**src/rtl/button_debounce_multi.sv**
```systemverilog
// button_debounce_multi
//
// Multi-channel push-button conditioner. Each channel runs its own 2-flop
// synchroniser and debounce FSM. A new level is accepted only after DEB_CYCLES
// consecutive stable synchronised samples. The block emits a registered stable
// level and one-cycle press/release pulses.
//
// Optional feature macro: LONG_PRESS_EN
//   Defined   : btn_long pulses once per press after LONG_CYCLES of continuous
//               HIGH-state time.
//   Undefined : btn_long is tied to 0 and the HIGH-state counter holds at 0.
//
// Ports:
//   clk         in   1     system clock
//   reset       in   1     synchronous, active-high reset
//   btn_in      in   N_CH  raw asynchronous button levels, 1 = pressed
//   btn_level   out  N_CH  debounced level per channel (registered)
//   btn_press   out  N_CH  one-cycle pulse when the debounced level rises
//   btn_release out  N_CH  one-cycle pulse when the debounced level falls
//   btn_long    out  N_CH  one-cycle long-press pulse (0 without LONG_PRESS_EN)

module button_debounce_multi #(
  parameter int unsigned N_CH        = 4,
  parameter logic [19:0] DEB_CYCLES  = 20'd1_000_000,
  parameter logic [31:0] LONG_CYCLES = 32'd100_000_000
) (
  input  logic            clk,
  input  logic            reset,
  input  logic [N_CH-1:0] btn_in,
  output logic [N_CH-1:0] btn_level,
  output logic [N_CH-1:0] btn_press,
  output logic [N_CH-1:0] btn_release,
  output logic [N_CH-1:0] btn_long
);

  localparam logic [31:0] MAX_CYC = (32'(DEB_CYCLES) > LONG_CYCLES) ? 32'(DEB_CYCLES)
                                                                    : LONG_CYCLES;
  localparam int unsigned CNT_W = $clog2(MAX_CYC + 32'd1);

  localparam logic [CNT_W-1:0] DEB_LAST = CNT_W'(DEB_CYCLES - 20'd1);
`ifdef LONG_PRESS_EN
  localparam logic [CNT_W-1:0] LONG_LAST = CNT_W'(LONG_CYCLES - 32'd1);
  // Counter parks here after the long pulse so LONG_LAST is never revisited.
  localparam logic [CNT_W-1:0] LONG_SAT  = CNT_W'(LONG_CYCLES);
`endif

  typedef enum logic [1:0] {
    StLow,
    StWaitHigh,
    StHigh,
    StWaitLow
  } state_e;

  for (genvar i = 0; i < N_CH; i++) begin : g_ch
    state_e           state_q, state_d;
    logic [CNT_W-1:0] cnt_q, cnt_d;
    logic             sync1_q, sync2_q;
    logic             level_q, level_d;
    logic             press_q, press_d;
    logic             release_q, release_d;
`ifdef LONG_PRESS_EN
    logic             long_q, long_d;
`endif

    always_ff @(posedge clk) begin
      if (reset) begin
        sync1_q   <= 1'b0;
        sync2_q   <= 1'b0;
        state_q   <= StLow;
        cnt_q     <= '0;
        level_q   <= 1'b0;
        press_q   <= 1'b0;
        release_q <= 1'b0;
`ifdef LONG_PRESS_EN
        long_q    <= 1'b0;
`endif
      end else begin
        sync1_q   <= btn_in[i];
        sync2_q   <= sync1_q;
        state_q   <= state_d;
        cnt_q     <= cnt_d;
        level_q   <= level_d;
        press_q   <= press_d;
        release_q <= release_d;
`ifdef LONG_PRESS_EN
        long_q    <= long_d;
`endif
      end
    end

    always_comb begin
      state_d   = state_q;
      cnt_d     = cnt_q;
      press_d   = 1'b0;
      release_d = 1'b0;
`ifdef LONG_PRESS_EN
      long_d    = 1'b0;
`endif
      unique case (state_q)
        StLow: begin
          if (sync2_q) begin
            state_d = StWaitHigh;
            cnt_d   = '0;
          end
        end
        StWaitHigh: begin
          if (!sync2_q) begin
            state_d = StLow;
            cnt_d   = '0;
          end else if (cnt_q == DEB_LAST) begin
            state_d = StHigh;
            cnt_d   = '0;
            press_d = 1'b1;
          end else begin
            cnt_d = cnt_q + 1'b1;
          end
        end
        StHigh: begin
          if (!sync2_q) begin
            state_d = StWaitLow;
            cnt_d   = '0;
          end else begin
`ifdef LONG_PRESS_EN
            if (cnt_q == LONG_LAST) begin
              long_d = 1'b1;
            end
            if (cnt_q != LONG_SAT) begin
              cnt_d = cnt_q + 1'b1;
            end
`else
            cnt_d = '0;
`endif
          end
        end
        StWaitLow: begin
          if (sync2_q) begin
            // Bounce back: long-press timing restarts from zero.
            state_d = StHigh;
            cnt_d   = '0;
          end else if (cnt_q == DEB_LAST) begin
            state_d   = StLow;
            cnt_d     = '0;
            release_d = 1'b1;
          end else begin
            cnt_d = cnt_q + 1'b1;
          end
        end
        default: begin
          state_d = StLow;
          cnt_d   = '0;
        end
      endcase
      // Level follows the next state so it lines up with the pulses.
      level_d = (state_d == StHigh) || (state_d == StWaitLow);
    end

    assign btn_level[i]   = level_q;
    assign btn_press[i]   = press_q;
    assign btn_release[i] = release_q;
`ifdef LONG_PRESS_EN
    assign btn_long[i]    = long_q;
`else
    assign btn_long[i]    = 1'b0;
`endif
  end

endmodule

```
**config.mk**
```make
export PLATFORM = ihp-sg13g2
export DESIGN_NAME = button_debounce_multi
export DESIGN_NICKNAME = d
export VERILOG_FILES = /design/src/rtl/button_debounce_multi.sv
export SDC_FILE = /design/constraint.sdc
export NUM_CORES = 1
export LEC_CHECK = 0
export ABC_AREA = 1
export BUFFER_PORTS_ARGS = -buffer_cell sg13g2_buf_2
export CORE_MARGIN = 20
export CORE_UTILIZATION = 35
export CTS_CLUSTER_SIZE = 7
export DETAILED_ROUTE_END_ITERATION = 6
export HOLD_SLACK_MARGIN = 0.12
export PLACE_DENSITY = 0.47
export SETUP_SLACK_MARGIN = 0.4
export SLEW_MARGIN = 20
export SYNTH_ARGS = -nofsm -noshare
export SYNTH_HDL_FRONTEND = slang
export SYNTH_SLANG_ARGS = --single-unit
export TNS_END_PERCENT = 5
```
**constraint.sdc**
```tcl
create_clock -name clk -period 2.4 [get_ports clk]
set_clock_uncertainty 0.05 [all_clocks]
set_input_delay 0.12 -clock clk [delete_from_list [all_inputs] [get_ports clk]]
set_output_delay 0.12 -clock clk [all_outputs]
set_load 0.005 [all_outputs]
```
==> results of run 1 <==
[how the worst max path moves through the flow]
stage / startpoint / end / slack, ns / cells past startpoint
floorplan: g_ch[0].cnt_q[1]$_SDFFE_PP0P_ / g_ch[0].cnt_q[26]$_SDFFE_PP0P_ / 0.92 / 13
global placement: g_ch[0].cnt_q[1]$_SDFFE_PP0P_ / g_ch[0].cnt_q[26]$_SDFFE_PP0P_ / 0.69 / 14
detailed placement: g_ch[1].cnt_q[1]$_SDFFE_PP0P_ / g_ch[1].cnt_q[25]$_SDFFE_PP0P_ / 0.61 / 10
CTS: g_ch[1].cnt_q[1]$_SDFFE_PP0P_ / g_ch[1].cnt_q[25]$_SDFFE_PP0P_ / 0.60 / 10
global route: g_ch[1].cnt_q[0]$_SDFFE_PP0P_ / g_ch[1].cnt_q[25]$_SDFFE_PP0P_ / 0.44 / 10
finish: g_ch[1].cnt_q[1]$_SDFFE_PP0P_ / g_ch[1].cnt_q[25]$_SDFFE_PP0P_ / 0.62 / 10
[metrics by stage]
stage	setup WS (ns)	total power, mW
final	0.616	5.86
after global routing	0.441	6.04
after global placement	0.690	3.10
after detailed placement	0.609	3.11
after CTS	0.596	5.90
after floorplan	0.924	3.08
[per-layer routing]
| layer | vias to the layer above | track usage, % | wire length [um] |
|---|---|---|---|
| Metal1 | 2863 | - | - |
| Metal2 | 2224 | 12.3 | 9860 |
| Metal3 | 35 | 8.47 | 8470 |
| Metal4 | 0 | 0 | 147 |
| Metal5 | - | 0 | 0 |
[flip-flops by register name, summed over array words and instances, names as in the netlist]
name,cells
g_ch.release_q,4
g_ch.sync1_q,4
g_ch.press_q,4
g_ch.state_q,8
g_ch.cnt_q,108
g_ch.sync2_q,4
[cell usage in the layout, fill, tap and decap left out, types with 5 or more instances in the layout]
master | synthesis | routed
a21oi_1 | 38 | 38
a221oi_1 | 7 | 7
and2_1 | 12 | 12
and3_1 | 6 | 6
buf_1 | 28 | 16
buf_16 | 0 | 16
buf_2 | 1 | 17
buf_8 | 0 | 33
dfrbpq_1 | 132 | 132
dlygate4sd3_1 | 0 | 5
inv_1 | 104 | 108
nand2_1 | 73 | 73
nand3_1 | 34 | 34
nand3b_1 | 7 | 7
nand4_1 | 13 | 13
nor2_1 | 123 | 123
nor2_2 | 5 | 5
nor2b_1 | 24 | 24
nor3_1 | 90 | 90
nor3_2 | 9 | 9
nor4_1 | 16 | 16
o21ai_1 | 16 | 16
tiehi | 1 | 132
xnor2_1 | 10 | 10
[power by group]
part / switching, mW / internal (mW) / total [mW]
logic: 0.0739 / 0.0207 / 0.0947
clock network: 0.789 / 1.98 / 2.77
registers: 0.00302 / 2.99 / 2.99
total: 0.866 / 4.99 / 5.86
[area by class of cell]
cell class	instances	share of cell area, %
multi-input combinational	501	31.2
tie	136	6.85
timing repair buffer	38	2.44
inverter	106	4.03
clock inverter	4	0.151
clock buffer	49	10.4
sequential	132	44.9
[worst register-to-register path: stages (launching register included)]
cell and delay, ns:
dfrbpq_1 0.19, nand3_1 0.13, nor2_2 0.14, nand4_1 0.22, nor3_2 0.17, nand3_1 0.24
nor3_2 0.13, nand3_1 0.16, nor2_2 0.10, a21oi_1 0.08, nor2_1 0.06
[cell families (layout without fill, tap and decap cells)]
kind of cell | Yosys count | in the layout | synth area share [%]
buf+inv | 136 | 197 | 6.85
flops | 132 | 132 | 54.8
simple gates | 426 | 426 | 31.5
xor+xnor | 12 | 12 | 1.48
other cells | 2 | 136 | 0.123
compound gates | 63 | 63 | 5.22
==> flow_summary_export.csv, run 1 <==
group,metric,value,unit
layout,final_layout_size_suffix_gt1_share,9.42,%
layout,syn_to_final_growth,22.2,%
worst_setup_path,end_kind,"register",
worst_setup_path,path_common_cell,"nand3_1",
sta,tightest_slew,0.315,ns
sta,rsz0062_at_grt,"no",
sta,slew_headroom,87.4,%
clock_network,cts.repair.resized,0,
worst_setup_path,rrSetupSlack,0.62,ns
pwr,power_density,406,nW/um2
worst_setup_path,r2r_cells,10,
layout,post-route-util,44.3,%
clock_network,clock_sinks,132,
clock_network,cts.htree.levels,5,
pwr,irDropWorstVdd,7230,uV
logic_synthesis,netlist_top_cells_count,"dfrbpq_1, nor2_1, inv_1",
worst_setup_path,criticalPathCategory,"reg -> reg",
worst_setup_path,crit_family,"simple AND/OR/NAND/NOR gates",
die,fp.dieH,224,um
worst_setup_path,rr_startpoint,"g_ch[1].cnt_q[1]$_SDFFE_PP0P_",
clock_network,clk_latency,0.37,ns
placed_design,postPlaceCellArea,12800,um2
worst_setup_path,critPathMaxFanout,5,
layout,fin_cells,966,
logic_synthesis,synth_area_leaders,"dfrbpq_1, nor2_1, nor3_1, inv_1, nand2_1",
flow_run,cap_violations,0,
clock_network,postCtsSetupBuffers,0,
sta,period_share,74.4,%
logic_synthesis,synthCells,771,
global_routing,grt_pass1_wl,31.0,mm
outcome,failed_checks,"fanout limit",
sta,setup-tns-final,0,ns
routing,avgRoutedWirePerCell,19.1,um
logic_synthesis,syn_avg_cell_area,15.3,um2
logic_synthesis,yosysMostFrequentCell,"dfrbpq_1",
layout,regArea,6470,um2
global_routing,track_usage,5.10,%
worst_setup_path,crit_buf_inv,0,
logic_synthesis,synth_top_area_share,54.8,%
sta,min_period,1.78,ns
layout,multi_input_area,4510,um2
global_routing,gr-total-overflow,0,
die,rows,47,
layout,fin_nets,970,
sta,clock.fmax,0.560,GHz
worst_setup_path,required,2.59,ns
die,dieWidth,224,um
routing,drt_wl_total,18.5,mm
die,num_tap_cells,0,
global_routing,grt_max_degree,17,
global_routing,grt_pass1_vias,5402,
routing,drc_errors,0,
placed_design,portBuffers,17,
outcome,status,"finished with violations",
logic_synthesis,synth-seq-cells,132,
pwr,total_leakage_power,1190,nW
die,io_pins,22,
placed_design,dp.cells,908,
clock_network,cts_root_buf,"buf_8",
worst_setup_path,rr_endpoint,"g_ch[1].cnt_q[25]$_SDFFE_PP0P_",
global_routing,antenna_found_initial,0,
clock_network,ctsHoldBuffers,5,
worst_setup_path,cpPeakStageDelay,0.24,ns
worst_setup_path,critical_path_arrival,1.98,ns
die,start_util,36.2,%
logic_synthesis,synth_ff_type,"dfrbpq_1",
logic_synthesis,synth_cell_type_count,33,
die,die_area,50000,um2
hold_path,whs_path_depth,1,
sta,drv_fanout,1,
routing,drt_first_pass_iters,4,
worst_setup_path,cp-start-kind,"register",
clock_network,cts_buffers,49,
sta,report.final.slew_viol_count,0,
layout,fillerInstances,2012,
sta,setup_viol,0,
worst_setup_path,crit_chain,"nand3_1, nor2_2, nand4_1, nor3_2, nand3_1, nor3_2, nand3_1, nor2_2, a21oi_1, nor2_1",
routing,avgViaCountPerCell,5.30,
logic_synthesis,syn_area,11800,um2
logic_synthesis,ys_seq_area_share,54.8,%
placed_design,dp_hpwl,13.9,mm
sta,hold_viol_final,0,
logic_synthesis,synth_top_area_cell,"dfrbpq_1",
routing,vias,5122,
hold_path,min_from,"g_ch[3].sync1_q$_SDFF_PP0_",
clock_network,clkTransAtPathRegs,0.02,ns
hold_path,hold_path.class,"reg -> reg",
worst_setup_path,slowest_stage,"nand3_1",
placed_design,gp_congestion,0.480,
logic_synthesis,yosys_warnings,1,
layout,diodes,0,
hold_path,min_to,"g_ch[3].sync2_q$_SDFF_PP0_",
clock_network,clockBufferDepth,3,
clock_network,cts_tree,"done",
routing,dr.first_iter.drc_count,171,
routing,postRouteAntennaNets,0,
die,coreArea,32600,um2
sta,hold_slack,0.208,ns
layout,design_area,14400,um2
Power figures use the tool's default switching activity.
==> run 2: changes to the inputs <==
--- a/config.mk
+++ b/config.mk
@@ -5,7 +5,7 @@
 export SDC_FILE = /design/constraint.sdc
 export NUM_CORES = 1
 export LEC_CHECK = 0
-export ABC_AREA = 1
+export ABC_AREA = 0
 export BUFFER_PORTS_ARGS = -buffer_cell sg13g2_buf_2
 export CORE_MARGIN = 20
 export CORE_UTILIZATION = 35
==> constraint.sdc (replaced) <==
create_clock -name clk -period 1.9 [get_ports clk]
set_clock_uncertainty 0.05 [all_clocks]
set_input_delay 0.095 -clock clk [delete_from_list [all_inputs] [get_ports clk]]
set_output_delay 0.095 -clock clk [all_outputs]
set_load 0.005 [all_outputs]
==> run 2 against run 1 <==
Effect of this change:
- the run still ends with fanout limit unresolved
- critical path depth down 4
- synthesized area grew 9.9%
- worst setup slack worse by 0.17 ns
- count of clock-buffer cells in the layout stayed put
- combinational power is 34% higher
- hold slack about the same
- first-iteration DRC count grew 48%
==> flow_summary_export.csv, run 2 <==
group,metric,value,unit
die,dieWidth,232,um
placed_design,place_ws,0.304,ns
die,start_util,35.7,%
global_routing,grt_pass1_vias,5744,
global_routing,antenna_found_initial,0,
die,coreArea,36300,um2
sta,rsz0062_at_grt,"yes",
clock_network,clockBufferDepth,3,
outcome,failed_checks,"fanout limit",
sta,clock.fmax,0.689,GHz
logic_synthesis,yosys_warnings,1,
global_routing,grt_max_degree,17,
worst_setup_path,end_kind,"register",
logic_synthesis,synthCells,792,
logic_synthesis,syn_avg_cell_area,16.4,um2
routing,routedLengthmetal2,11.2,mm
layout,final_layout_size_suffix_gt1_share,7.93,%
worst_setup_path,crit_chain,"nand4_1, nor4_2, buf_1, nand4_1, or2_1, a221oi_1",
routing,vias,5564,
outcome,status,"finished with violations",
clock_network,clk_latency,0.37,ns
worst_setup_path,slowest_stage,"nand4_1",
sta,setup-tns-final,0,ns
sta,slew_headroom,83.1,%
sta,drv_fanout,1,
placed_design,gp_congestion,0.460,
die,io_pins,22,
clock_network,cts.htree.levels,5,
placed_design,dp_hpwl,15.2,mm
sta,report.final.slew_viol_count,0,
worst_setup_path,critPathMaxFanout,6,
worst_setup_path,worstSetupStartpoint,"g_ch[3].cnt_q[7]$_SDFFE_PP0P_",
hold_path,hold_path.class,"reg -> reg",
layout,final_cell_mix,"dfrbpq_1, tiehi, nor2_1",
pwr,irDropWorstVdd,11500,uV
layout,syn_to_final_growth,19.2,%
routing,drt_wl_total,20.5,mm
logic_synthesis,synth_top_area_cell,"dfrbpq_1",
layout,max_flop_register,"g_ch.cnt_q",
die,num_tap_cells,0,
logic_synthesis,synth_cell_type_count,33,
routing,postRouteAntennaNets,0,
routing,drt_first_pass_iters,4,
pwr,total_leakage_power,1370,nW
clock_network,clkTransAtPathRegs,0.02,ns
layout,top_regs,"g_ch.cnt_q (108), g_ch.state_q (8)",
die,die_area,54000,um2
die,rows,50,
sta,min_period,1.45,ns
sta,period_share,76.4,%
logic_synthesis,ys_seq_area_share,49.9,%
hold_path,min_from,"g_ch[1].sync1_q$_SDFF_PP0_",
layout,fillerInstances,2211,
placed_design,portBuffers,17,
sta,setup_viol,0,
routing,dr.first_iter.drc_count,253,
layout,diodes,0,
worst_setup_path,required,2.08,ns
worst_setup_path,criticalPathCategory,"reg -> reg",
routing,drc_errors,0,
clock_network,clock_sinks,132,
routing,avgViaCountPerCell,5.73,
logic_synthesis,yosysMostFrequentCell,"dfrbpq_1",
logic_synthesis,synth_ff_type,"dfrbpq_1",
layout,largest_reg_flops,108,
pwr,power_density,481,nW/um2
die,fp.dieH,232,um
logic_synthesis,netlist_top_cells_count,"dfrbpq_1, nor2_1, nand2_1",
routing,avgRoutedWirePerCell,21.1,um
worst_setup_path,cp-start-kind,"register",
routing,metal4_wirelength,277,um
worst_setup_path,path_common_cell,"nand4_1",
routing,routed-wl-metal3,8.98,mm
clock_network,cts_root_buf,"buf_8",
logic_synthesis,syn_area,13000,um2
flow_run,cap_violations,0,
worst_setup_path,cpPeakStageDelay,0.27,ns
worst_setup_path,critical_path_arrival,1.63,ns
worst_setup_path,rr_startpoint,"g_ch[3].cnt_q[7]$_SDFFE_PP0P_",
clock_network,cts_buffers,49,
sta,setup_ws,0.448,ns
sta,hold_viol_final,0,
logic_synthesis,synth_area_leaders,"dfrbpq_1, xor2_1, nor2_1, nand2_1, buf_1",
clock_network,cts_tree,"done",
global_routing,gr-total-overflow,0,
sta,tightest_slew,0.424,ns
layout,fin_nets,975,
logic_synthesis,synth_top_area_share,49.9,%
global_routing,track_usage,5.25,%
logic_synthesis,synth-seq-cells,132,
global_routing,grt_pass1_wl,34.3,mm
-- run 2: cell types whose count changed after synthesis, sizes merged, moves of 13 or more --
cell	previous run	this run
or2	1	14
xnor2	10	26
buf	30	72
nand4	13	32
nor4	16	33
nor3	99	38
and2	12	26
inv	106	28
or3	0	15
nor2b	28	12
nor2	128	82
xor2	2	53
-- run 2: path summary, 6_finish.rpt --
check             cells past startpoint                        endpoint  slack, ns
hold / removal                        1      g_ch[1].sync2_q$_SDFF_PP0_       0.21
hold reg to reg                       1      g_ch[1].sync2_q$_SDFF_PP0_       0.21
setup / recovery                      6  g_ch[3].cnt_q[19]$_SDFFE_PP0P_       0.45
setup reg to reg                      6  g_ch[3].cnt_q[19]$_SDFFE_PP0P_       0.45
-- run 2: metrics by stage --
| step | std cells | power (mW) | cell area (um2) | util [%] | hold WS [ns] |
|---|---|---|---|---|---|
| final | 971 | 7.43 | 15500 | 42.6 | 0.208 |
| after detailed placement | 905 | 3.93 | 13700 | 37.9 | 0.201 |
| after CTS | 966 | 7.49 | 15400 | 42.4 | 0.208 |
| after global placement | 905 | 3.93 | 13700 | 37.9 | 0.200 |
| after global routing | 971 | 7.67 | 15500 | 42.6 | 0.200 |
| after floorplan | 926 | 3.90 | 13900 | - | 0.135 |
-- run 2: routing by layer --
| layer | part of all wire, % | global-route usage, % | vias to the layer above |
|---|---|---|---|
| Metal3 | 44 | 8.47 | 45 |
| Metal2 | 55 | 12.9 | 2494 |
| Metal1 | - | - | 3025 |
| Metal4 | 1.4 | 0.121 | 0 |
| Metal5 | 0 | 0 | - |
-- run 2: worst max-delay path, delay by kind of cell (launching register included) --
kind	cells	cell delay (ns)
buffers and inverters	1	0.17
and+or+nand+nor	4	0.75
DFF	1	0.23
AOI/OAI and AO/OA	1	0.12
-- run 2: what timing repair did --
item	4_1_cts	5_1_grt
pin swaps	1	3
hold endpoints to repair	11	0
hold buffers	7	0
setup buffers	1	5
gates resized for setup	0	1
endpoints found under the setup margin	5	39
-- run 2: logic make-up after synthesis --
family          count (synthesis)  share of synthesized area (%)
buf+inv                       100                           5.73
other cells                     2                          0.112
mux                             4                          0.560
simple gates                  405                           29.3
flops                         132                           49.9
compound gates                 70                           5.53
xor+xnor                       79                           8.85
-- run 2: report_power, final --
part,internal [mW],switching [mW]
clock,2.50,1.02
sequential,3.78,0.00705
combinational,0.0334,0.0933
-- run 2: area by class of cell --
| type | instances | area, um2 | share of cell area (%) |
|---|---|---|---|
| clock inverter | 4 | 21.8 | 0.141 |
| tie | 136 | 987 | 6.39 |
| multi-input combinational | 558 | 5740 | 37.1 |
| sequential | 132 | 6470 | 41.9 |
| inverter | 28 | 152 | 0.986 |
| timing repair buffer | 64 | 581 | 3.76 |
| clock buffer | 49 | 1500 | 9.73 |
==> run 3: changes to the inputs <==
==> constraint.sdc (replaced) <==
create_clock -name clk -period 1.4 [get_ports clk]
set_clock_uncertainty 0.05 [all_clocks]
set_input_delay 0.07 -clock clk [delete_from_list [all_inputs] [get_ports clk]]
set_output_delay 0.07 -clock clk [all_outputs]
set_load 0.005 [all_outputs]
==> run 3 against run 2 <==
Effect of this change:
- the flow still finishes with violations (fanout limit)
- cell area increased by 6.9%
- die area unchanged
- sequential share of layout area decreased by 2.3 points
- hold slack got worse by 0.017 ns
- flip-flop and latch count unchanged
- global-route usage increased by 0.31 points
- worst setup slack got worse by 0.32 ns
- core utilization increased by 2.9 points
- cell count increased by 9.2%
- clock power increased by 37%
- combinational power increased by 48%
- count of clock-buffer cells in the layout increased by 3
- largest power group unchanged
==> flow_summary_export.csv, run 3 (synthesis results as in run 2) <==
group,metric,value,unit
die,rows,50,
clock_network,cts_tree,"done",
layout,layout_commonest_cell,"tiehi",
die,coreArea,36300,um2
layout,diodes,0,
pwr,power_density,615,nW/um2
routing,drt_first_pass_iters,4,
pwr,finalPower,10.2,mW
layout,final_layout_size_suffix_gt1_share,15.7,%
sta,drv_fanout,1,
sta,slew_headroom,89.9,%
sta,report.final.slew_viol_count,0,
die,fp.dieH,232,um
worst_setup_path,critPathMaxFanout,5,
outcome,status,"finished with violations",
layout,largest_reg_flops,108,
clock_network,clock_sinks,132,
hold_path,hold_path.class,"in -> reg",
routing,drc_errors,0,
sta,hold_viol_final,0,
die,io_pins,22,
clock_network,cts.htree.levels,5,
placed_design,portBuffers,17,
outcome,failed_checks,"fanout limit",
die,num_tap_cells,0,
worst_setup_path,worstSetupStartpoint,"g_ch[2].cnt_q[11]$_SDFFE_PP0P_",
sta,setup_ws,0.123,ns
sta,clock.fmax,0.783,GHz
routing,avgViaCountPerCell,5.52,
pwr,swShare,15.3,%
global_routing,grt_max_degree,17,
die,die_area,54000,um2
global_routing,grt_pass1_vias,6009,
clock_network,clkTransAtPathRegs,0.02,ns
global_routing,grt_pass1_wl,36.5,mm
global_routing,track_usage,5.57,%
layout,syn_to_final_growth,27.4,%
placed_design,dp_hpwl,16.0,mm
pwr,irDropWorstVdd,6200,uV
sta,setup_viol,0,
routing,dr.first_iter.drc_count,181,
placed_design,gp_congestion,0.463,
worst_setup_path,critical_path_arrival,1.44,ns
clock_network,cts_buffers,49,
sta,setup-tns-final,0,ns
die,dieWidth,232,um
clock_network,clk_latency,0.36,ns
layout,max_flop_register,"g_ch.cnt_q",
die,start_util,35.7,%
hold_path,min_from,"btn_in[1]",
layout,top_regs,"g_ch.cnt_q (108), g_ch.state_q (8)",
sta,rsz0062_at_grt,"yes",
pwr,total_leakage_power,1320,nW
pwr,p_int,8.60,mW
sta,period_share,91.2,%
global_routing,antenna_found_initial,0,
global_routing,gr-total-overflow,0,
layout,fin_nets,1061,
clock_network,clockBufferDepth,3,
routing,vias,5850,
pwr,p_clk_share,47.5,%
worst_setup_path,criticalPathCategory,"reg -> reg",
routing,drt_wl_total,22.3,mm
worst_setup_path,end_kind,"register",
sta,tightest_slew,0.254,ns
pwr,p_seq_share,50.6,%
flow_run,cap_violations,0,
routing,postRouteAntennaNets,0,
pwr,p_sw,1.56,mW
worst_setup_path,cp-start-kind,"register",
layout,post-route-util,45.5,%
layout,final_cell_mix,"tiehi, dfrbpq_1, buf_1",
clock_network,cts_root_buf,"buf_8",
worst_setup_path,required,1.56,ns
routing,avgRoutedWirePerCell,21.0,um
worst_setup_path,rr_startpoint,"g_ch[2].cnt_q[11]$_SDFFE_PP0P_",
sta,min_period,1.28,ns
placed_design,place_ws,0.0251,ns
pwr,combPwrFrac,1.8,%
[run 3: routing by layer]
metal   routed length (um)  global-route usage [%]
Metal5                   0                       0
Metal4                 307                       0
Metal3                9180                    8.60
Metal2               12800                    14.3
[run 3: cell type report]
| type | instances | area, um2 |
|---|---|---|
| timing repair buffer | 150 | 1350 |
| inverter | 28 | 154 |
| clock inverter | 4 | 21.8 |
| multi-input combinational | 558 | 5950 |
| tie | 136 | 987 |
| fill | 2199 | 19800 |
| clock buffer | 52 | 1530 |
| sequential | 132 | 6520 |
[run 3: timing repair]
item / 4_1_cts / 5_1_grt
setup endpoints to repair: 122 / 129
setup buffers: 31 / 10
hold buffers: 6 / 0
resized for setup: 49 / 30
pin swaps: 34 / 13
hold endpoints to repair: 22 / 0
[run 3: final timing paths]
| kind | depth (start not counted) | slack [ns] | endpoint |
|---|---|---|---|
| max | 5 | 0.12 | g_ch[2].cnt_q[17]$_SDFFE_PP0P_ |
| min | 3 | 0.19 | g_ch[1].sync1_q$_SDFF_PP0_ |
| max reg2reg | 5 | 0.12 | g_ch[2].cnt_q[17]$_SDFFE_PP0P_ |
| min reg2reg | 1 | 0.21 | g_ch[3].sync2_q$_SDFF_PP0_ |
[run 3: stage by stage]
stage | instance area (um2) | hold slack [ns] | cells
after floorplan | 14000 | 0.110 | 926
after global routing | 16500 | 0.165 | 1060
after detailed placement | 14200 | 0.176 | 957
after global placement | 14200 | 0.174 | 957
after CTS | 16300 | 0.172 | 1050
final | 16500 | 0.190 | 1060
[run 3: power groups by stage]
stage	Sequential [mW]	Clock (mW)	Combinational, mW
2_1_floorplan	5.17	0	0.119
3_3_place_gp	5.18	0	0.165
3_5_place_dp	5.18	0	0.166
4_1_cts	5.14	4.91	0.180
5_1_grt	5.14	5.10	0.217
6_report	5.14	4.83	0.188
[run 3: critical path: stages, from the launching register on]
cell and delay [ns]:
dfrbpq_2 0.20, nand4_1 0.16, or3_1 0.26, or2_2 0.18, or3_1 0.14, a221oi_1 0.13
